===== config.mk =====
export PLATFORM = asap7
export DESIGN_NAME = bus_region_sel_flat
export DESIGN_NICKNAME = d
export VERILOG_FILES = /design/src/rtl/bus_region_sel_pkg.sv /design/src/rtl/bus_region_sel_if.sv /design/src/rtl/bus_region_sel_region_match.sv /design/src/rtl/bus_region_sel.sv /design/src/flat_wrapper.sv
export SDC_FILE = /design/constraint.sdc
export NUM_CORES = 1
export LEC_CHECK = 0
export ABC_AREA = 1
export BUFFER_PORTS_ARGS = -buffer_cell BUFx2_ASAP7_75t_R
export CELL_PAD_IN_SITES_DETAIL_PLACEMENT = 2
export CELL_PAD_IN_SITES_GLOBAL_PLACEMENT = 2
export CORE_MARGIN = 1
export CORE_UTILIZATION = 29
export CORNER = BC
export CTS_CLUSTER_SIZE = 24
export DETAILED_ROUTE_END_ITERATION = 12
export MAX_ROUTING_LAYER = M5
export PLACE_DENSITY = 0.88
export SLEW_MARGIN = 40
export SYNTH_ARGS = -nofsm -noshare
export SYNTH_HDL_FRONTEND = slang
export SYNTH_HIERARCHICAL = 1
export SYNTH_MINIMUM_KEEP_SIZE = 0
export SYNTH_SLANG_ARGS = --single-unit
export TNS_END_PERCENT = 1

===== constraint.sdc =====
# times in ps, capacitances in fF
create_clock -name clk -period 145 [get_ports clk]
set_input_delay 14.5 -clock clk [delete_from_list [all_inputs] [get_ports clk]]
set_output_delay 14.5 -clock clk [all_outputs]
set_load 0.5 [all_outputs]

===== src/rtl/bus_region_sel_pkg.sv =====
// Shared definitions for the bus region decoder: FSM state encoding and a
// constant clog2 used to check the select-index width at elaboration.
package bus_region_sel_pkg;

  typedef enum logic [0:0] {
    StIdle   = 1'b0,
    StActive = 1'b1
  } state_e;

  // Smallest width able to index n selects, never less than 1 bit.
  function automatic int unsigned clog2_min1(input int unsigned n);
    int unsigned r;
    r = 0;
    while ((32'd1 << r) < n) r++;
    return (r == 0) ? 1 : r;
  endfunction

endpackage


===== src/rtl/bus_region_sel_if.sv =====
// Request/response bundle between the CPU bus master and the region decoder.
interface bus_region_sel_if #(
  parameter int unsigned ADDR_W = 16,
  parameter int unsigned NSEL   = 4,
  parameter int unsigned IDX_W  = 2
);

  logic              en;
  logic              wr;
  logic [ADDR_W-1:0] addr;
  logic [NSEL-1:0]   sel;
  logic [IDX_W-1:0]  sel_idx;
  logic              wr_q;
  logic              busy;
  logic              ready;
  logic              err;

  modport master (
    output en, wr, addr,
    input  sel, sel_idx, wr_q, busy, ready, err
  );

  modport slave (
    input  en, wr, addr,
    output sel, sel_idx, wr_q, busy, ready, err
  );

endinterface


===== src/rtl/bus_region_sel_region_match.sv =====
// Single address-region comparator: hit when the masked address equals the
// masked base.
module bus_region_sel_region_match #(
  parameter int unsigned          ADDR_W = 16,
  parameter logic [ADDR_W-1:0]    BASE   = '0,
  parameter logic [ADDR_W-1:0]    MASK   = '0
) (
  input  logic [ADDR_W-1:0] addr,
  output logic              hit
);

  assign hit = ((addr & MASK) == (BASE & MASK));

endmodule


===== src/rtl/bus_region_sel.sv =====
// Registered memory-map decoder: priority region match, one-hot select held for
// the access, per-region wait states and a single-cycle ready/err completion.
module bus_region_sel
  import bus_region_sel_pkg::*;
#(
  parameter int unsigned              ADDR_W = 16,
  parameter int unsigned              NSEL   = 4,
  parameter int unsigned              IDX_W  = 2,
  parameter int unsigned              WAIT_W = 4,
  parameter logic [NSEL*ADDR_W-1:0]   BASES  = {16'hF000, 16'hFF00, 16'h8000, 16'h0000},
  parameter logic [NSEL*ADDR_W-1:0]   MASKS  = {16'hF000, 16'hFF00, 16'hC000, 16'h8000},
  parameter logic [NSEL*WAIT_W-1:0]   WAITS  = 16'h0012
) (
  input logic             clk,
  input logic             reset,
  bus_region_sel_if.slave bus
);

  if (IDX_W != clog2_min1(NSEL)) begin : g_bad_idx_w
    $error("bus_region_sel: IDX_W must equal clog2(NSEL)");
  end

  logic [NSEL-1:0]   hit;
  logic              hit_any;
  logic [IDX_W-1:0]  hit_idx;
  logic [NSEL-1:0]   hit_onehot;
  logic [WAIT_W-1:0] hit_wait;

  for (genvar i = 0; i < NSEL; i++) begin : g_region
    bus_region_sel_region_match #(
      .ADDR_W (ADDR_W),
      .BASE   (BASES[i*ADDR_W +: ADDR_W]),
      .MASK   (MASKS[i*ADDR_W +: ADDR_W])
    ) u_match (
      .addr (bus.addr),
      .hit  (hit[i])
    );
  end

  // Scan from the top down so the lowest hitting index is the last written.
  always_comb begin
    hit_any    = 1'b0;
    hit_idx    = '0;
    hit_onehot = '0;
    hit_wait   = '0;
    for (int i = int'(NSEL) - 1; i >= 0; i--) begin
      if (hit[i]) begin
        hit_any       = 1'b1;
        hit_idx       = IDX_W'(i);
        hit_onehot    = '0;
        hit_onehot[i] = 1'b1;
        hit_wait      = WAITS[i*WAIT_W +: WAIT_W];
      end
    end
  end

  state_e            state_q;
  logic [WAIT_W-1:0] cnt_q;
  logic [NSEL-1:0]   sel_q;
  logic [IDX_W-1:0]  idx_q;
  logic              wr_hold_q;
  logic              miss_q;
  logic              ready_q;
  logic              err_q;

  // ready/err are set one edge early so they are registered yet appear in the
  // cycle where the counter reads zero.
  always_ff @(posedge clk) begin
    if (reset) begin
      state_q   <= StIdle;
      cnt_q     <= '0;
      sel_q     <= '0;
      idx_q     <= '0;
      wr_hold_q <= 1'b0;
      miss_q    <= 1'b0;
      ready_q   <= 1'b0;
      err_q     <= 1'b0;
    end else begin
      ready_q <= 1'b0;
      err_q   <= 1'b0;
      unique case (state_q)
        StIdle: begin
          if (bus.en) begin
            state_q   <= StActive;
            wr_hold_q <= bus.wr;
            sel_q     <= hit_onehot;
            idx_q     <= hit_idx;
            cnt_q     <= hit_wait;
            miss_q    <= ~hit_any;
            ready_q   <= (hit_wait == '0);
            err_q     <= ~hit_any;
          end
        end
        StActive: begin
          if (cnt_q != '0) begin
            cnt_q   <= cnt_q - WAIT_W'(1);
            ready_q <= (cnt_q == WAIT_W'(1));
            err_q   <= miss_q && (cnt_q == WAIT_W'(1));
          end else begin
            state_q   <= StIdle;
            sel_q     <= '0;
            idx_q     <= '0;
            wr_hold_q <= 1'b0;
            miss_q    <= 1'b0;
          end
        end
      endcase
    end
  end

  assign bus.sel     = sel_q;
  assign bus.sel_idx = idx_q;
  assign bus.wr_q    = wr_hold_q;
  assign bus.busy    = (state_q == StActive);
  assign bus.ready   = ready_q;
  assign bus.err     = err_q;

endmodule


===== src/flat_wrapper.sv =====
// flat-port wrapper written by rule: the top's interface ports become plain ports
module bus_region_sel_flat import bus_region_sel_pkg::*;
#(
  parameter int unsigned              ADDR_W = 16,
  parameter int unsigned              NSEL   = 4,
  parameter int unsigned              IDX_W  = 2,
  parameter int unsigned              WAIT_W = 4,
  parameter logic [NSEL*ADDR_W-1:0]   BASES  = {16'hF000, 16'hFF00, 16'h8000, 16'h0000},
  parameter logic [NSEL*ADDR_W-1:0]   MASKS  = {16'hF000, 16'hFF00, 16'hC000, 16'h8000},
  parameter logic [NSEL*WAIT_W-1:0]   WAITS  = 16'h0012
)
  (clk, reset, bus_en, bus_wr, bus_addr, bus_sel, bus_sel_idx, bus_wr_q, bus_busy, bus_ready, bus_err);
  bus_region_sel_if #(.ADDR_W(ADDR_W), .NSEL(NSEL), .IDX_W(IDX_W)) bus_i ();
  input logic clk;
  input logic reset;
  input wire logic [$bits(bus_i.en)-1:0] bus_en;
  input wire logic [$bits(bus_i.wr)-1:0] bus_wr;
  input wire logic [$bits(bus_i.addr)-1:0] bus_addr;
  output wire logic [$bits(bus_i.sel)-1:0] bus_sel;
  output wire logic [$bits(bus_i.sel_idx)-1:0] bus_sel_idx;
  output wire logic [$bits(bus_i.wr_q)-1:0] bus_wr_q;
  output wire logic [$bits(bus_i.busy)-1:0] bus_busy;
  output wire logic [$bits(bus_i.ready)-1:0] bus_ready;
  output wire logic [$bits(bus_i.err)-1:0] bus_err;
  assign bus_i.en = bus_en;
  assign bus_i.wr = bus_wr;
  assign bus_i.addr = bus_addr;
  assign bus_sel = bus_i.sel;
  assign bus_sel_idx = bus_i.sel_idx;
  assign bus_wr_q = bus_i.wr_q;
  assign bus_busy = bus_i.busy;
  assign bus_ready = bus_i.ready;
  assign bus_err = bus_i.err;
  bus_region_sel #(.ADDR_W(ADDR_W), .NSEL(NSEL), .IDX_W(IDX_W), .WAIT_W(WAIT_W), .BASES(BASES), .MASKS(MASKS), .WAITS(WAITS)) u_core (.clk(clk), .reset(reset), .bus(bus_i));
endmodule

==> results of run 1 <==
-- power by group --
group	switching (W)	total, W	internal [W]
Combinational	0.0000630	0.000104	0.0000406
Clock	0.0000501	0.0000870	0.0000368
Sequential	0.00000428	0.000168	0.000164
-- state kept, by name (all words and copies together), names as in the netlist --
name,count
u_core/miss_q,1
u_core/bus.sel_idx,2
u_core/bus.sel,4
u_core/bus.wr_q,1
u_core/bus.ready,1
u_core/bus.busy,1
u_core/cnt_q,4
u_core/bus.err,1
-- layout make-up --
class	instances	area [sq um]	share of cell area
Tap cell	50	1.458	0.08078
Multi-Input combinational cell	76	8.267	0.4580
Clock buffer	4	0.2916	0.01616
Timing Repair Buffer	31	2.449	0.1357
Inverter	25	1.210	0.06704
Sequential cell	15	4.374	0.2423
-- cells in the mapped netlist, drive strengths merged --
library cell | number | share of area
AND4 | 1 | 0.0071
NOR3 | 1 | 0.011
OAI21 | 7 | 0.057
XOR2 | 1 | 0.011
AND2 | 2 | 0.020
NAND3 | 3 | 0.034
OA21 | 1 | 0.0071
BUF | 4 | 0.031
NAND2 | 26 | 0.18
OR4 | 4 | 0.029
INV | 25 | 0.085
AND3 | 1 | 0.0061
DFFHQN | 15 | 0.31
NOR2 | 12 | 0.082
AOI21 | 17 | 0.14
-- worst max-delay path, cell delays in order, from the launching register on --
cell	delay [ps]
DFFHQNx1	50
NAND2x2	17
NOR2x1	13
AOI21x1	11
BUFx6f	18
NAND2x1	9
AOI21x1	9
-- metrics by stage --
stage | power (W) | worst slack (ps) | instance area [sq um] | util | cells
after floorplan | 0.0002492 | 0.1031 | 14.29 | - | 120
after global placement | 0.0002745 | 5.576 | 17.60 | 0.3743 | 195
after detailed placement | 0.0002770 | 2.618 | 17.60 | 0.3743 | 195
after CTS | 0.0003610 | 1.696 | 17.96 | 0.3820 | 200
after global routing | 0.0003721 | -1.668 | 18.05 | 0.3839 | 201
final | 0.0003586 | 4.985 | 18.05 | 0.3839 | 201
-- routing by layer --
layer | vias up | wire (um) | share of wire | track usage
M1 | 432 | - | - | -
M2 | 523 | 114 | 0.40 | 0.09613
M3 | 27 | 142 | 0.50 | 0.1015
M4 | 10 | 16 | 0.057 | 0.01615
M5 | 0 | 9 | 0.032 | 0.02072
M6 | 0 | 0 | 0 | -
M7 | - | 0 | 0 | -
-- cell families after synthesis --
| logic type | after synthesis | share of synthesized area |
|---|---|---|
| buffers and inverters | 29 | 0.1153 |
| AO/OA/AOI/OAI | 25 | 0.2031 |
| XOR/XNOR | 1 | 0.01122 |
| flip-flops | 15 | 0.3061 |
| AND/OR/NAND/NOR | 50 | 0.3643 |
-- worst paths after layout --
kind / from / to / depth (start not counted) / slack [ps]
worst min register to register: u_core/miss_q / u_core/bus.err / 2 / 44
worst min-delay path: reset / u_core/miss_q / 2 / 6
worst max register to register: u_core/cnt_q[2] / u_core/bus.sel_idx[0] / 6 / 5
worst max-delay path: u_core/cnt_q[2] / u_core/bus.sel_idx[0] / 6 / 5
-- timing repair --
| item | 4_1_cts | 5_1_grt |
|---|---|---|
| setup buffers | 0 | 1 |
| hold buffers | 1 | 0 |
| setup endpoints to repair | 0 | 9 |
| hold endpoints to repair | 1 | 0 |
==> reports/qor.csv, run 1 <==
stage,metric,value,unit
timing,skew final,1.904,ps
clocking,CTS tree,done,
yosys,number of synthesized register bits,15,
worst_setup_path,critical path required time,165,ps
timing,Slew Limit Fails,0,
floorplan,Starting Density,0.3039,
routing,remaining antenna violation count,0,
grt,grt ovf,0,
clocking,clock-pin slew on the worst setup and hold paths,20,ps
floorplan,die width,9.019,um
routing,vias,992,
yosys,net count after synthesis,140,
clocking,CTS Buffer Depth,2,
status,status,"finished, final reports clean",
placed_design,RePlAce Congestion,0.5327,
min_path,worst hold path type,in2reg,
floorplan,I/O Pins,30,
timing,setup TNS,0,ps
yosys,Ys Warns,37,
timing,RSZ-0062 raised after global routing,yes,
floorplan,Core Area,47.02,sq um
yosys,Netlist cell types,21,
clocking,Root Buffer Master,BUFx2,
timing,Worst-Margin Slew,64.40,ps
run,max_cap viols,0,
routing,Final Routed Wirelength,282,um
timing,Fmax,7142,MHz
routing,drt wl/cell,1.403,um
placed_design,Port-buffer cells,21,
clocking,Inserted Clock Buffers,3,
power,Leakage,10.81,nW
timing,Hold Slack,6.180,ps
floorplan,Die Y,9.019,um
routing,Initial DRT Pass Iterations,2,
floorplan,num rows,25,
grt,GRT Overall Usage,0.06294,
timing,clock period minus worst slack,140.0,ps
worst_setup_path,CP Launch Type,flip-flop,
finish,share of layout cells above drive strength 1,0.3311,
placed_design,HPWL Detailed,252.2,um
yosys,Mapped Cells,120,
finish,area grow syn2layout,26.33,%
clocking,Post-CTS Resized,0,
routing,# DRC,0,
timing,final period utilization,0.9656,
worst_setup_path,crit path DAT,160,ps
worst_setup_path,kind of critical path,reg2reg,
clocking,CTS sink count,15,
worst_setup_path,Setup crit end kind,flip-flop,
worst_setup_path,Critical Path Fanout Max,8,
finish,"most common cell after layout, fill and taps aside",BUFx2,
finish,Filler cells,307,
routing,DR iter-0 viols,5,
finish,final layout net count,172,
yosys,"Cell Area, Synth",14.29,sq um
finish,n_diodes,0,
finish,most frequent cells in the layout,"BUFx2 (26), NAND2x1 (22), INVx1 (20)",
power,power per cell area,19870,nW/um^2
yosys,Post-Syn Area per Cell,0.1191,sq um
grt,pin count of the biggest net entering global routing,15,
power,Peak supply drop,0.003899,V
grt,first-pass GRT wire length,481,um
timing,Final Hold Vio Count,0,
timing,relative slew slack,0.7988,
routing,drt via density,4.935,
floorplan,die area,81.34,sq um
timing,Final Setup Violations,0,
grt,vias in the first global route,1069,
clocking,worst skew pair latency,32,ps
clocking,CTS H-tree depth,1,
yosys,register area share after synthesis,0.3061,
(Power assumes the default switching activity.)
==> run 2: changes to the inputs <==
- CORE_UTILIZATION: 29 -> 30
- CTS_BUF_LIST: default -> BUFx8_ASAP7_75t_R
- PLACE_DENSITY: 0.88 -> 0.91
==> run 2 against run 1 <==
First-iteration DRC count increased to 4.2 times the previous value. Largest power group unchanged. Final area rose by 1.9%. Count of clock-buffer cells in the layout is 1 lower. Sequential cell count unchanged.
==> reports/qor.csv, run 2 (synthesized netlist as in run 1, its figures left out) <==
stage,metric,value,unit,change
floorplan,die area,79.23,sq um,-2.6%
power,power per cell area,23000,nW/um^2,+16%
placed_design,HPWL Detailed,255.6,um,+1.3%
worst_setup_path,crit path DAT,159,ps,about the same
floorplan,I/O Pins,30,,unchanged
timing,relative slew slack,0.7949,,-0.003897
placed_design,Port-buffer cells,21,,unchanged
power,Peak supply drop,0.004325,V,+11%
worst_setup_path,crit path buf inv count,1,,unchanged
routing,remaining antenna violation count,0,,unchanged
grt,grt ovf,0,,unchanged
finish,share of layout cells above drive strength 1,0.3245,,-0.006623
min_path,worst hold path type,in2reg,,
timing,clock period minus worst slack,138.4,ps,-1.586 ps
floorplan,Starting Density,0.3087,,+0.004785
placed_design,Area after DPL,17.66,sq um,+0.33%
timing,final period utilization,0.9547,,-0.01094
floorplan,num rows,25,,unchanged
clocking,CTS H-tree depth,1,,unchanged
worst_setup_path,Crit-path slowest cell,DFFHQNx1,,
worst_setup_path,Critical Path Max Stage Delay,46,ps,-4 ps
clocking,clock-pin slew on the worst setup and hold paths,10,ps,-10 ps
timing,Fmax,7224,MHz,+1.1%
timing,RSZ-0062 raised after global routing,no,,
clocking,Post-CTS Resized,0,,unchanged
clocking,worst skew pair latency,33,ps,about the same
status,status,"finished, final reports clean",,
routing,Final Routed Wirelength,302,um,+7.1%
worst_setup_path,kind of critical path,reg2reg,,
routing,Initial DRT Pass Iterations,2,,unchanged
grt,vias in the first global route,1115,,+4.3%
routing,# DRC,0,,unchanged
placed_design,RePlAce Congestion,0.5469,,+2.7%
clocking,Inserted Clock Buffers,3,,unchanged
finish,n_diodes,0,,unchanged
floorplan,die width,8.901,um,-1.3%
routing,vias,1000,,+0.81%
finish,design area,18.39,sq um,+1.9%
worst_setup_path,crit path cell chain,NAND2x2 -> NOR2x1 -> AOI21x1 -> BUFx6f -> NAND2x1 -> AOI21x1,,
timing,setup TNS,0,ps,unchanged
worst_setup_path,critical path required time,166,ps,about the same
power,Leakage,11.32,nW,+4.7%
timing,Slew Limit Fails,0,,unchanged
floorplan,Die Y,8.901,um,-1.3%
worst_setup_path,CP Launch Type,flip-flop,,
routing,drt wl/cell,1.502,um,+7.1%
worst_setup_path,Critical Path Fanout Max,8,,unchanged
routing,drt via density,4.975,,+0.81%
timing,skew final,0.8686,ps,-1.035 ps
clocking,CTS sink count,15,,unchanged
grt,first-pass GRT wire length,527,um,+9.6%
finish,final layout net count,172,,unchanged
run,max_cap viols,0,,unchanged
clocking,Root Buffer Master,BUFx8,,
clocking,CTS Buffer Depth,2,,unchanged
clocking,CTS tree,done,,
grt,GRT Overall Usage,0.07050,,+0.007558
worst_setup_path,Crit path max-delay family,flip-flops,,
finish,most frequent cells in the layout,"BUFx2 (22), NAND2x1 (22), INVx1 (21)",,
floorplan,Core Area,46.29,sq um,-1.6%
worst_setup_path,Setup crit end kind,flip-flop,,
finish,area grow syn2layout,28.68,%,
timing,Final Hold Vio Count,0,,unchanged
timing,Final Setup Violations,0,,unchanged
worst_setup_path,Crit path top cell by count,AOI21x1,,
routing,DR iter-0 viols,21,,+16
grt,pin count of the biggest net entering global routing,15,,unchanged
timing,Worst-Margin Slew,65.65,ps,+1.247 ps
-- run 2: final cells by class --
cell class,instances,area (sq um)
Fill cell,306,27.91
Multi-Input combinational cell,76,8.267
Sequential cell,15,4.374
Timing Repair Buffer,31,2.508
Tap cell,50,1.458
Inverter,25,1.210
Clock buffer,3,0.5249
Clock inverter,1,0.04374
-- run 2: power by group --
part	leakage, nW	internal [W]	switching, W
registers	2.46	0.000165	0.00000471
clock network	0.473	0.0000952	0.0000534
logic	8.39	0.0000405	0.0000635
-- run 2: metal layers --
metal / global-route usage / share of wire / up-vias / routed length (um)
M4: 0.01480 / 0.053 / 10 / 16
M5: 0.02492 / 0.040 / 0 / 12
M3: 0.1212 / 0.53 / 35 / 159
M6: - / 0 / 0 / 0
M1: - / - / 432 / -
M2: 0.1002 / 0.38 / 523 / 114
M7: - / 0 / - / 0
-- run 2: worst paths after layout --
path                   startpoint                     to  slack (ps)  cells past startpoint
setup / recovery  u_core/cnt_q[0]      u_core/bus.sel[1]           7                      6
hold / removal              reset  u_core/bus.sel_idx[1]           7                      2
setup reg to reg  u_core/cnt_q[0]      u_core/bus.sel[1]           7                      6
hold reg to reg     u_core/miss_q         u_core/bus.err          46                      2
-- run 2: timing repair --
item | 4_1_cts | 5_1_grt
hold endpoints to repair | 1 | 0
hold buffers | 1 | 0
endpoints found under the setup margin | 0 | 5
setup buffers | 0 | 1
-- run 2: through the flow --
step | std cells | util | setup slack, ps | hold slack [ps] | power, W
after floorplan | 120 | - | 0.1031 | 19.43 | 0.0002492
after global placement | 195 | 0.3814 | 8.547 | 32.66 | 0.0002754
after detailed placement | 195 | 0.3814 | 6.160 | 33.56 | 0.0002784
after CTS | 200 | 0.3953 | 5.552 | 7.887 | 0.0004252
after global routing | 201 | 0.3972 | 0.6111 | 8.343 | 0.0004357
final | 201 | 0.3972 | 6.571 | 7.274 | 0.0004228
